<file path="src/rtl/cnn_wr_packer.sv">
// cnn_wr_packer: packs the CNN result byte stream into 32-byte lines and writes them out.
// Define CNN_WR_PACKER_DBL_BUF_EN for two ping-pong line buffers; default is one buffer.
module cnn_wr_packer #(
    parameter int ADDR_WIDTH        = 19,
    parameter int WORD_WIDTH        = 8,
    parameter int NUM_WORDS_IN_LINE = 32,
    parameter int CNT_WIDTH         = 16
) (
    input  logic                                      clk,
    input  logic                                      rst_n,
    input  logic                                      start,
    input  logic [ADDR_WIDTH-1:0]                     base_addr,
    input  logic [CNT_WIDTH-1:0]                      total_cnt,
    input  logic                                      act_valid,
    input  logic [WORD_WIDTH-1:0]                     act_data,
    output logic                                      act_ready,
    output logic                                      mem_req,
    output logic [ADDR_WIDTH-1:0]                     mem_start_addr,
    output logic [$clog2(NUM_WORDS_IN_LINE):0]        mem_size_bytes,
    output logic [NUM_WORDS_IN_LINE*WORD_WIDTH-1:0]   mem_data,
    input  logic                                      mem_ack,
    output logic                                      busy,
    output logic                                      done
);

    localparam int LB = NUM_WORDS_IN_LINE;
    localparam int PW = $clog2(LB);
    localparam int SW = PW + 1;
    localparam int DW = LB * WORD_WIDTH;

    typedef enum logic {
        W_IDLE,
        W_REQ
    } wstate_e;

    logic                  r_busy;
    logic                  r_done;
    logic [CNT_WIDTH-1:0]  r_total;
    logic [CNT_WIDTH-1:0]  r_rx_cnt;
    logic [PW-1:0]         r_fill_ptr;
    logic [ADDR_WIDTH-1:0] r_line_addr;
    logic                  r_fsel;
    logic                  r_wsel;
    logic [DW-1:0]         r_buf  [2];
    logic [SW-1:0]         r_size [2];
    logic [ADDR_WIDTH-1:0] r_addr [2];
    logic [1:0]            r_full;
    logic [1:0]            r_last;
    wstate_e               r_wstate;
    wstate_e               w_wstate_nxt;

    logic w_act_ready;
    logic w_accept;
    logic w_last_byte;
    logic w_close;
    logic w_retire;
    logic w_fnext;
    logic w_wnext;
    logic w_more;
    logic w_mem_req;

`ifdef CNN_WR_PACKER_DBL_BUF_EN
    assign w_fnext = ~r_fsel;
    assign w_wnext = ~r_wsel;
`else
    assign w_fnext = r_fsel;
    assign w_wnext = r_wsel;
`endif

    assign w_act_ready = r_busy && !r_full[r_fsel] && (r_rx_cnt != r_total);
    assign w_accept    = act_valid && w_act_ready;
    assign w_last_byte = (r_rx_cnt + CNT_WIDTH'(1)) == r_total;
    assign w_close     = w_accept &&
                         ((r_fill_ptr == PW'(LB - 1)) || w_last_byte);
    assign w_retire    = (r_wstate == W_REQ) && mem_ack;
    // another line is ready to follow the one being retired
    assign w_more      = (w_wnext != r_wsel) &&
                         (r_full[w_wnext] || (w_close && (r_fsel == w_wnext)));

    // write-side state register
    always_ff @(posedge clk or negedge rst_n) begin
        if (!rst_n) begin
            r_wstate <= W_IDLE;
        end else begin
            r_wstate <= w_wstate_nxt;
        end
    end

    // write-side next state: request as soon as a line closes
    always_comb begin
        w_wstate_nxt = r_wstate;
        unique case (r_wstate)
            W_IDLE: begin
                if (r_full[r_wsel] || (w_close && (r_fsel == r_wsel))) begin
                    w_wstate_nxt = W_REQ;
                end
            end
            W_REQ: begin
                if (mem_ack && !w_more) begin
                    w_wstate_nxt = W_IDLE;
                end
            end
        endcase
    end

    // write-side outputs
    always_comb begin
        w_mem_req = (r_wstate == W_REQ);
    end

    // job control, line filling and line retirement
    always_ff @(posedge clk or negedge rst_n) begin
        if (!rst_n) begin
            r_busy      <= 1'b0;
            r_done      <= 1'b0;
            r_total     <= '0;
            r_rx_cnt    <= '0;
            r_fill_ptr  <= '0;
            r_line_addr <= '0;
            r_fsel      <= 1'b0;
            r_wsel      <= 1'b0;
            r_full      <= '0;
            r_last      <= '0;
            for (int i = 0; i < 2; i++) begin
                r_buf[i]  <= '0;
                r_size[i] <= '0;
                r_addr[i] <= '0;
            end
        end else begin
            r_done <= 1'b0;
            if (start && !r_busy) begin
                r_busy      <= 1'b1;
                r_total     <= total_cnt;
                r_rx_cnt    <= '0;
                r_fill_ptr  <= '0;
                r_line_addr <= base_addr;
                r_fsel      <= 1'b0;
                r_wsel      <= 1'b0;
            end
            if (w_accept) begin
                r_buf[r_fsel][r_fill_ptr*WORD_WIDTH +: WORD_WIDTH] <= act_data;
                r_rx_cnt   <= r_rx_cnt + CNT_WIDTH'(1);
                r_fill_ptr <= r_fill_ptr + PW'(1);
            end
            if (w_close) begin
                r_full[r_fsel] <= 1'b1;
                r_last[r_fsel] <= w_last_byte;
                r_size[r_fsel] <= SW'(r_fill_ptr) + SW'(1);
                r_addr[r_fsel] <= r_line_addr;
                r_line_addr    <= r_line_addr + ADDR_WIDTH'(LB);
                r_fill_ptr     <= '0;
                r_fsel         <= w_fnext;
            end
            // retired buffers are zeroed so partial lines pad with 0
            if (w_retire) begin
                r_full[r_wsel] <= 1'b0;
                r_buf[r_wsel]  <= '0;
                r_wsel         <= w_wnext;
                if (r_last[r_wsel]) begin
                    r_done <= 1'b1;
                    r_busy <= 1'b0;
                end
            end
        end
    end

    assign act_ready      = w_act_ready;
    assign mem_req        = w_mem_req;
    assign mem_start_addr = r_addr[r_wsel];
    assign mem_size_bytes = r_size[r_wsel];
    assign mem_data       = r_buf[r_wsel];
    assign busy           = r_busy;
    assign done           = r_done;

endmodule
</file>
<file path="config.mk">
export PLATFORM = ihp-sg13g2
export DESIGN_NAME = cnn_wr_packer
export DESIGN_NICKNAME = d
export VERILOG_FILES = /design/src/rtl/cnn_wr_packer.sv
export SDC_FILE = /design/constraint.sdc
export NUM_CORES = 1
export LEC_CHECK = 0
export ABC_AREA = 1
export ABC_CLOCK_PERIOD_IN_PS = 2600
export BUFFER_PORTS_ARGS = -buffer_cell sg13g2_buf_4
export CAP_MARGIN = 20
export CORE_MARGIN = 30
export CORE_UTILIZATION = 40
export CTS_BUF_LIST = sg13g2_buf_16
export CTS_CLUSTER_DIAMETER = 200
export DETAILED_ROUTE_END_ITERATION = 10
export GPL_TIMING_DRIVEN = 0
export SYNTH_ARGS = -nofsm -noshare
export SYNTH_HDL_FRONTEND = slang
export SYNTH_SLANG_ARGS = --single-unit
</file>
<file path="constraint.sdc">
create_clock -name clk -period 2.6 [get_ports clk]
set_input_delay 0.52 -clock clk [delete_from_list [all_inputs] [get_ports clk]]
set_output_delay 0.52 -clock clk [all_outputs]
set_load 0.02 [all_outputs]
</file>
==> metrics.yaml, run 1 <==
global_routing:
  grt_max_degree: 9
  groute.usage.overall_pct: 10.2
  antenna_found_initial: 0
  grt_pass1_vias: 14128
  grt-ovfl-total: 0
  grt_pass1_wl_um: 120000
logic_synthesis:
  syn_inst: 1672
  syn_area_mm2: 0.0281
  ys_ff_latch: 342
  syn_avg_cell_area_um2: 16.8
  yosysWarnings: 1
  yosysUniqueCellTypes: 27
  synth_seq_area_share_pct: 59.6
  synth_nets: 1720
worst_setup_path:
  path_class: "flip-flop to flip-flop"
  critPathMaxFanout: 8
  start_kind: "flip-flop"
  slowest_delay_ns: 0.25
  worstPathArrival_ns: 2.62
  end_kind: "flip-flop"
  path_cells: "buf_1 > buf_1 > inv_1 > nand2_1 > nor2_1 > inv_1 > nor2_1 > buf_1 > buf_1 > nor2_1 > nand2_1 > nor2_1 > inv_1 > buf_2 > o21ai_1"
  required_ns: 2.75
  path_buf_inv: 8
  critPathTopFamily: "buffers and inverters"
  cp_slowest_cell: "buf_2"
die:
  io_pins: 333
  start_util_pct: 40.1
  n_tap_cell: 0
  num_rows: 70
  die-height_um: 325
  fp.coreArea_mm2: 0.0700
  die_area_mm2: 0.106
  die_w_um: 325
timing:
  final.setup_skew_ns: 0.00849
  setup_viol: 0
  fin_crit_sh_pct: 95.3
  max_slew_margin_pct: 75.0
  worst_slack_ns: 0.121
  final_max_slew_viol_count: 0
  hold_viol: 0
  drv_fanout: 0
  holdWs_ns: 0.288
  fmaxAchievable_ghz: 0.403
  fin_crit_ns: 2.48
  worst_pin_slew_ns: 0.627
routing:
  dr.pass1.iters: 5
  vias_per_cell: 6.28
  drt_iter0_drc: 878
  wl_um: 85400
  wire_per_inst_um: 38.5
  ant_nets: 0
  num_vias: 13924
  drcViolationCount: 0
cts:
  cts_hold_buf: 0
  root_buffer: "buf_16"
  htreeDepth: 3
  insertion_delay_ns: 0.28
  cts_inserted_buffers: 52
  clock_path_buffers: 3
  cts.sinks: 342
  path_clk_slew_ns: 0.03
  cts_tree: "built"
pwr:
  power_frac_clock_pct: 23.6
  leakagePower_nw: 2340
  power.share.sequential_pct: 47.5
  ir_worst_vdd_v: 0.0130
  combPwrFrac_pct: 28.9
  switchingPower_mw: 5.93
  internal-power_mw: 14.5
  power_density_mw_per_mm2: 554
  p_sw_share_pct: 29.0
cells_and_area:
  drive_gt1_share_pct: 21.2
  synthToLayoutAreaGrowth_pct: 31.2
  antennaDiodeCount: 0
  mostFrequentLayoutCells: "342 x dfrbpq_1, 339 x buf_4, 262 x inv_1"
  final_common_cell: "dfrbpq_1"
  design_area_mm2: 0.0369
  postLayoutCoreUtil_pct: 52.7
  layout.nets: 2261
place:
  gp_congestion: 0.582
  io_buffers: 332
  hpwl_um: 69000
  pre_cts_ws_ns: -0.531
  placed_cell_area_mm2: 0.0339
worst_hold_path:
  hold_path_class: "flip-flop to flip-flop"
outcome:
  run_status: "complete, no violations"
job:
  cap_violations: 0
## tightest hold or removal path, stage by stage (launching register included)
cell	delay (ns)
dfrbpq_1	0.17
nand2_1	0.04
o21ai_1	0.04
## worst paths after layout
kind                            slack, ns      startpoint  depth (start not counted)          end
worst max-delay path                 0.12   r_fill_ptr[2]                         15   r_buf[428]
min in group asynchronous            0.83           rst_n                          3  r_total[15]
max in group asynchronous            0.94           rst_n                          6   r_addr[20]
worst max register to register       0.12   r_fill_ptr[2]                         15   r_buf[428]
worst min-delay path                 0.29  r_line_addr[0]                          2   r_addr[19]
worst min register to register       0.29  r_line_addr[0]                          2   r_addr[19]
## power groups by stage
stage,logic (mW),clock network [mW],registers [mW]
floorplan,2.30,0,10.2
global placement,5.50,0,9.75
detailed placement,5.84,0,9.74
CTS,5.88,4.84,9.69
global route,6.39,5.03,9.80
finish,5.91,4.83,9.70
## what timing repair did
item	CTS	global route
gates resized for setup	17	34
pin swaps	3	11
endpoints found under the setup margin	105	179
setup buffers	4	13
gates cloned	0	0
## sequential cells by signal (all words and copies together), names as in the netlist
name         flops
done             1
r_full           1
busy             1
r_rx_cnt        16
r_addr          19
r_line_addr     19
r_fill_ptr       5
mem_req          1
r_last           1
r_size           6
r_buf          256
r_total         16
## logic make-up after synthesis
kind of cell	after synthesis	synth area share, %
flip-flops	342	59.6
multiplexers	20	1.29
buffers and inverters	358	8.21
AO/OA/AOI/OAI	355	12.4
AND/OR/NAND/NOR	557	16.4
XOR/XNOR	40	2.07
## cells in the mapped netlist
library cell / n / area, µm²
nor2b_1: 28 / 254
nand4_1: 25 / 272
buf_16: 1 / 45.4
nor2_1: 72 / 523
o21ai_1: 261 / 2370
inv_1: 265 / 1440
mux2_1: 20 / 363
xor2_1: 15 / 218
buf_8: 8 / 189
and3_1: 1 / 12.7
nand2_1: 233 / 1690
dfrbpq_1: 342 / 16800
nor3_1: 64 / 581
buf_2: 3 / 27.2
a21oi_1: 29 / 263
nand2_2: 14 / 152
nand3_1: 95 / 862
nand2b_1: 11 / 99.8
buf_1: 79 / 573
nor2_2: 2 / 21.8
nor2b_2: 1 / 12.7
a21o_1: 55 / 699
nor4_1: 8 / 87.1
xnor2_1: 25 / 363
buf_4: 2 / 29.0
a21oi_2: 10 / 145
nor3_2: 3 / 49.0
## cell type report
class / count / area [µm²]
clock buffers: 57 / 2590
clock inverters: 1 / 7.26
inverters: 265 / 1450
plain buffers: 93 / 865
flip-flops and latches: 342 / 16800
multi-input cells: 972 / 9080
fillers: 3879 / 33100
repair buffers: 487 / 6130
## metrics by stage
stage,std cells,total power [mW],TNS (ns)
finish,2217,20.4,0
global route,2217,21.2,-0.0315
CTS,2204,20.4,0
detailed placement,2142,15.6,-26.82
global placement,2004,15.2,-100.23
floorplan,1672,12.5,0
## per-layer routing
metal   wire, µm  track usage, %  vias up
Metal3     40400            17.3      426
Metal1         -               -     6765
Metal2     41600            24.0     6724
Metal5        74               0        -
Metal4      3330           0.187        9
(Power assumes the default switching activity.)
==> run 2, diff against run 1 <==
--- a/config.mk
+++ b/config.mk
@@ -7,14 +7,15 @@
 export LEC_CHECK = 0
 export ABC_AREA = 1
 export ABC_CLOCK_PERIOD_IN_PS = 2600
-export BUFFER_PORTS_ARGS = -buffer_cell sg13g2_buf_4
-export CAP_MARGIN = 20
+export CAP_MARGIN = 10
 export CORE_MARGIN = 30
 export CORE_UTILIZATION = 40
 export CTS_BUF_LIST = sg13g2_buf_16
 export CTS_CLUSTER_DIAMETER = 200
 export DETAILED_ROUTE_END_ITERATION = 10
+export DONT_BUFFER_PORTS = 1
 export GPL_TIMING_DRIVEN = 0
+export SETUP_SLACK_MARGIN = 0.5
 export SYNTH_ARGS = -nofsm -noshare
 export SYNTH_HDL_FRONTEND = slang
 export SYNTH_SLANG_ARGS = --single-unit
==> run 2 against run 1 <==
Against the previous run:
- sequential cell count unchanged
- first-iteration DRC count rose by 2.8%
- highest routed layer unchanged
- routed wire length shrank 4.6%
- maximum frequency grew 11%
- clock skew down 0.0015 ns
- largest cell class unchanged
- via count is 9.0% lower
==> metrics.yaml, run 2 (same netlist as run 1, synthesis figures left out) <==
timing:
  max_slew_margin_pct: 64.0
  worst_pin_slew_ns: 0.902
  fin_crit_ns: 2.23
  worst_slack_ns: 0.367
  final_max_slew_viol_count: 0
  fin_crit_sh_pct: 85.9
  grt_setup_unrepaired: "yes"
  fmaxAchievable_ghz: 0.448
  final.setup_skew_ns: 0.00699
  hold_viol: 0
  holdWs_ns: 0.290
  drv_fanout: 0
  setup_viol: 0
  tns_ns: 0
worst_setup_path:
  critPathTopFamily: "simple AND/OR/NAND/NOR gates"
  required_ns: 2.74
  end_kind: "flip-flop"
  path_cells: "buf_8 > nand2_2 > nor3_2 > nand4_1 > buf_4 > nor3_2 > buf_1 > buf_2 > xor2_1 > nor2_2 > nand3_1 > nor3_2 > nand4_1 > buf_4 > nand2_2 > buf_8 > buf_16 > buf_16 > buf_16 > nand2_2 > o21ai_1"
  worstPathArrival_ns: 2.38
  reg2reg_from: "r_rx_cnt[0]"
  path_buf_inv: 9
  cp_slowest_cell: "dfrbpq_2"
  slowest_delay_ns: 0.19
  start_kind: "flip-flop"
  critPathLaunch: "r_rx_cnt[0]"
  critPathMaxFanout: 8
  path_class: "flip-flop to flip-flop"
cells_and_area:
  stdcell_count: 1869
  postLayoutCoreUtil_pct: 47.8
  top_register: "r_buf"
  final_common_cell: "dfrbpq_1"
  largest_register_ffs: 256
  layout.nets: 1913
  synthToLayoutAreaGrowth_pct: 19.2
  design_area_mm2: 0.0335
  reg_top3: "r_buf (256), r_addr (19), r_line_addr (19)"
  fill_cells: 3954
  antennaDiodeCount: 0
  drive_gt1_share_pct: 15.6
  mostFrequentLayoutCells: "339 x dfrbpq_1, 261 x o21ai_1, 249 x inv_1"
routing:
  wire_per_inst_um: 43.6
  vias_per_cell: 6.78
  num_vias: 12668
  drcViolationCount: 0
  wl_um: 81500
  ant_nets: 0
  dr.pass1.iters: 7
  drt_iter0_drc: 903
worst_hold_path:
  worstHoldStart: "r_line_addr[1]"
  hold_path_class: "flip-flop to flip-flop"
cts:
  htreeDepth: 3
  cts_hold_buf: 0
  root_buffer: "buf_16"
  cts.sinks: 342
  path_clk_slew_ns: 0.03
  cts_inserted_buffers: 52
  clock_path_buffers: 3
  cts_tree: "built"
  insertion_delay_ns: 0.28
place:
  gp_congestion: 0.581
  hpwl_um: 62800
  pre_cts_ws_ns: -0.630
  placed_cell_area_mm2: 0.0287
  io_buffers: 0
  placed_cells: 1750
pwr:
  internal-power_mw: 14.0
  power_density_mw_per_mm2: 594
  p_sw_share_pct: 29.5
  combPwrFrac_pct: 22.0
  p_total_mw: 19.9
  leakagePower_nw: 2510
  ir_worst_vdd_v: 0.00692
  power.share.sequential_pct: 53.9
  power_frac_clock_pct: 24.2
  switchingPower_mw: 5.87
global_routing:
  antenna_found_initial: 0
  grt_max_degree: 343
  groute.usage.overall_pct: 9.66
  grt_pass1_vias: 12656
  grt-ovfl-total: 0
  grt_pass1_wl_um: 112000
die:
  die_w_um: 325
  io_pins: 333
  die-height_um: 325
  fp.coreArea_mm2: 0.0700
  die_area_mm2: 0.106
  num_rows: 70
  start_util_pct: 40.1
  n_tap_cell: 0
outcome:
  run_status: "complete, no violations"
job:
  cap_violations: 0
-- run 2: per-layer routing --
layer / wire, µm / global-route usage (%) / vias up
Metal5: 4 / 0 / -
Metal4: 3340 / 0.466 / 4
Metal3: 39000 / 16.6 / 359
Metal2: 39200 / 22.1 / 6236
Metal1: - / - / 6069
-- run 2: cell type report --
| class | count | area (µm²) | share of cell area (%) |
|---|---|---|---|
| clock buffers | 57 | 2590 | 7.72 |
| plain buffers | 93 | 1220 | 3.66 |
| multi-input cells | 972 | 9450 | 28.2 |
| inverters | 265 | 1510 | 4.52 |
| flip-flops and latches | 342 | 16800 | 50.1 |
| repair buffers | 139 | 1940 | 5.79 |
| clock inverters | 1 | 7.26 | 0.0217 |
-- run 2: timing repair --
action                     CTS  global route
pin swaps                   21            19
resized for setup          144           141
setup buffers               38            23
setup endpoints to repair  319           257
-- run 2: worst register-to-register path, stage by stage, from the launching register on --
cell,delay [ns]
dfrbpq_2,0.19
buf_8,0.07
nand2_2,0.06
nor3_2,0.11
nand4_1,0.14
buf_4,0.11
nor3_2,0.12
buf_1,0.10
buf_2,0.07
xor2_1,0.08
nor2_2,0.07
nand3_1,0.10
nor3_2,0.11
nand4_1,0.19
buf_4,0.13
nand2_2,0.04
buf_8,0.08
buf_16,0.08
buf_16,0.08
buf_16,0.07
nand2_2,0.05
o21ai_1,0.05
-- run 2: worst paths after layout --
check | end | depth (start not counted) | slack, ns
max | r_addr[34] | 21 | 0.37
min | r_addr[20] | 2 | 0.29
max reg2reg | r_addr[34] | 21 | 0.37
min reg2reg | r_addr[20] | 2 | 0.29
max in group asynchronous | r_buf[374] | 0 | 1.56
min in group asynchronous | r_addr[30] | 0 | 0.43
-- run 2: power by group through the flow --
stage	combinational, mW	sequential (mW)	clock [mW]
4_1_cts	3.85	10.7	4.83
3_5_place_dp	3.54	10.8	0
6_report	4.37	10.7	4.80
3_3_place_gp	3.19	10.8	0
2_1_floorplan	2.30	10.2	0
5_1_grt	4.75	10.9	5.02
==> run 3, diff against run 2 <==
--- a/config.mk
+++ b/config.mk
@@ -16,6 +16,7 @@
 export DONT_BUFFER_PORTS = 1
 export GPL_TIMING_DRIVEN = 0
 export SETUP_SLACK_MARGIN = 0.5
+export SLEW_MARGIN = 20
 export SYNTH_ARGS = -nofsm -noshare
 export SYNTH_HDL_FRONTEND = slang
 export SYNTH_SLANG_ARGS = --single-unit
==> constraint.sdc (replaced) <==
create_clock -name clk -period 2.6 [get_ports clk]
set_input_delay 0.39 -clock clk [delete_from_list [all_inputs] [get_ports clk]]
set_output_delay 0.39 -clock clk [all_outputs]
set_load 0.02 [all_outputs]
==> run 3 against run 2 <==
Against the previous run:
- the flow now finishes with violations (fanout limit)
- highest routed layer unchanged
- via count down 0.31%
- power down 0.42%
- sequential power about the same
==> metrics.yaml, run 3 (same netlist as run 1, synthesis figures left out) <==
cells_and_area:
  layout.nets: 1912
  design_area_mm2: 0.0333
  final_common_cell: "dfrbpq_1"
  drive_gt1_share_pct: 15.0
  antennaDiodeCount: 0
  top_register: "r_buf"
  mostFrequentLayoutCells: "339 x dfrbpq_1, 261 x o21ai_1, 250 x inv_1"
  largest_register_ffs: 256
  synthToLayoutAreaGrowth_pct: 18.6
  reg_top3: "r_buf (256), r_addr (19), r_line_addr (19)"
pwr:
  internal-power_mw: 13.9
  p_total_mw: 19.8
  ir_worst_vdd_v: 0.00671
  power_density_mw_per_mm2: 594
  p_sw_share_pct: 29.7
  power.share.sequential_pct: 54.1
  power_frac_clock_pct: 24.3
  leakagePower_nw: 2520
  combPwrFrac_pct: 21.7
  switchingPower_mw: 5.88
routing:
  ant_nets: 0
  drcViolationCount: 0
  wl_um: 81100
  num_vias: 12629
  drt_iter0_drc: 869
  wire_per_inst_um: 43.4
  dr.pass1.iters: 6
  vias_per_cell: 6.76
die:
  start_util_pct: 40.1
  num_rows: 70
  die-height_um: 325
  io_pins: 333
  die_area_mm2: 0.106
  fp.coreArea_mm2: 0.0700
  die_w_um: 325
  n_tap_cell: 0
place:
  placed_cell_area_mm2: 0.0287
  pre_cts_ws_ns: -0.630
  gp_congestion: 0.581
  io_buffers: 0
  hpwl_um: 62800
timing:
  worst_pin_slew_ns: 0.972
  final_max_slew_viol_count: 0
  grt_setup_unrepaired: "yes"
  hold_viol: 0
  max_slew_margin_pct: 61.2
  final.setup_skew_ns: 0.00681
  setup_viol: 0
  fmaxAchievable_ghz: 0.448
  worst_slack_ns: 0.368
  fin_crit_ns: 2.23
  fin_crit_sh_pct: 85.8
  drv_fanout: 1
  tns_ns: 0
cts:
  cts_inserted_buffers: 52
  path_clk_slew_ns: 0.03
  root_buffer: "buf_16"
  clock_path_buffers: 3
  cts_tree: "built"
  insertion_delay_ns: 0.28
  cts.sinks: 342
  htreeDepth: 3
global_routing:
  grt_pass1_vias: 12656
  grt_pass1_wl_um: 112000
  antenna_found_initial: 0
  grt-ovfl-total: 0
  grt_max_degree: 343
  groute.usage.overall_pct: 9.66
worst_setup_path:
  r2r_end: "r_addr[34]"
  rr_worst_depth: 21
  end_kind: "flip-flop"
  critPathMaxFanout: 8
  r2r_slack_ns: 0.37
  reg2reg_from: "r_rx_cnt[0]"
  start_kind: "flip-flop"
  path_class: "flip-flop to flip-flop"
  worstPathArrival_ns: 2.38
  required_ns: 2.74
outcome:
  violations: "fanout limit"
  run_status: "finished with violations"
job:
  cap_violations: 0
worst_hold_path:
  hold_path_class: "input port to asynchronous set/reset pin"
==> run 3: layout make-up <==
type / count / area (µm²)
fill: 3975 / 36700
clock inverter: 1 / 7.26
timing repair buffer: 138 / 1890
sequential: 342 / 16800
multi-input combinational: 972 / 9390
inverter: 265 / 1490
buffer: 93 / 1180
clock buffer: 57 / 2590
==> run 3: stage by stage <==
stage | util (%) | std cells | hold WS, ns
after floorplan | - | 1672 | 0.266
after global placement | 40.1 | 1672 | 0.279
after detailed placement | 41.0 | 1750 | 0.285
after CTS | 46.3 | 1846 | 0.173
after global routing | 47.6 | 1868 | 0.175
final | 47.6 | 1868 | 0.215
==> run 3: how the worst max path moves through the flow <==
stage                                 end     startpoint
after floorplan                r_size[10]    r_rx_cnt[1]
after global placement        r_rx_cnt[6]    r_rx_cnt[9]
after detailed placement  r_line_addr[13]    r_rx_cnt[9]
after CTS                      r_addr[34]    r_rx_cnt[0]
after global routing           r_buf[366]  r_fill_ptr[3]
final                          r_addr[34]    r_rx_cnt[0]
==> run 3: metal layers <==
metal / GRT usage, % / vias up / routed length, µm
Metal1: - / 6066 / -
Metal5: 0 / - / 9
Metal3: 16.6 / 365 / 38800
Metal2: 22.1 / 6194 / 39200
Metal4: 0.466 / 4 / 3070
==> run 3: timing repair <==
action / 4_1_cts / 5_1_grt
setup buffers: 38 / 21
hold buffers: 0 / 0
endpoints found under the setup margin: 319 / 347
gates resized for setup: 144 / 119
cloned: 0 / 0
pin swaps: 21 / 18
==> run 3: worst max-delay path, cell delays in order (launching register included) <==
cell and delay, ns:
dfrbpq_2 0.19, buf_8 0.07, nand2_2 0.06, nor3_2 0.11
nand4_1 0.14, buf_4 0.11, nor3_2 0.12, buf_1 0.10
buf_2 0.07, xor2_1 0.08, nor2_2 0.07, nand3_1 0.10
nor3_2 0.11, nand4_1 0.19, buf_4 0.13, nand2_2 0.04
buf_8 0.08, buf_16 0.08, buf_16 0.08, buf_16 0.07
nand2_2 0.05, o21ai_1 0.05
==> run 3: power groups by stage <==
stage,sequential [mW],clock [mW],combinational (mW)
finish,10.7,4.80,4.29
global route,10.9,5.02,4.68
CTS,10.7,4.83,3.85
detailed placement,10.8,0,3.54
global placement,10.8,0,3.19
floorplan,10.2,0,2.30
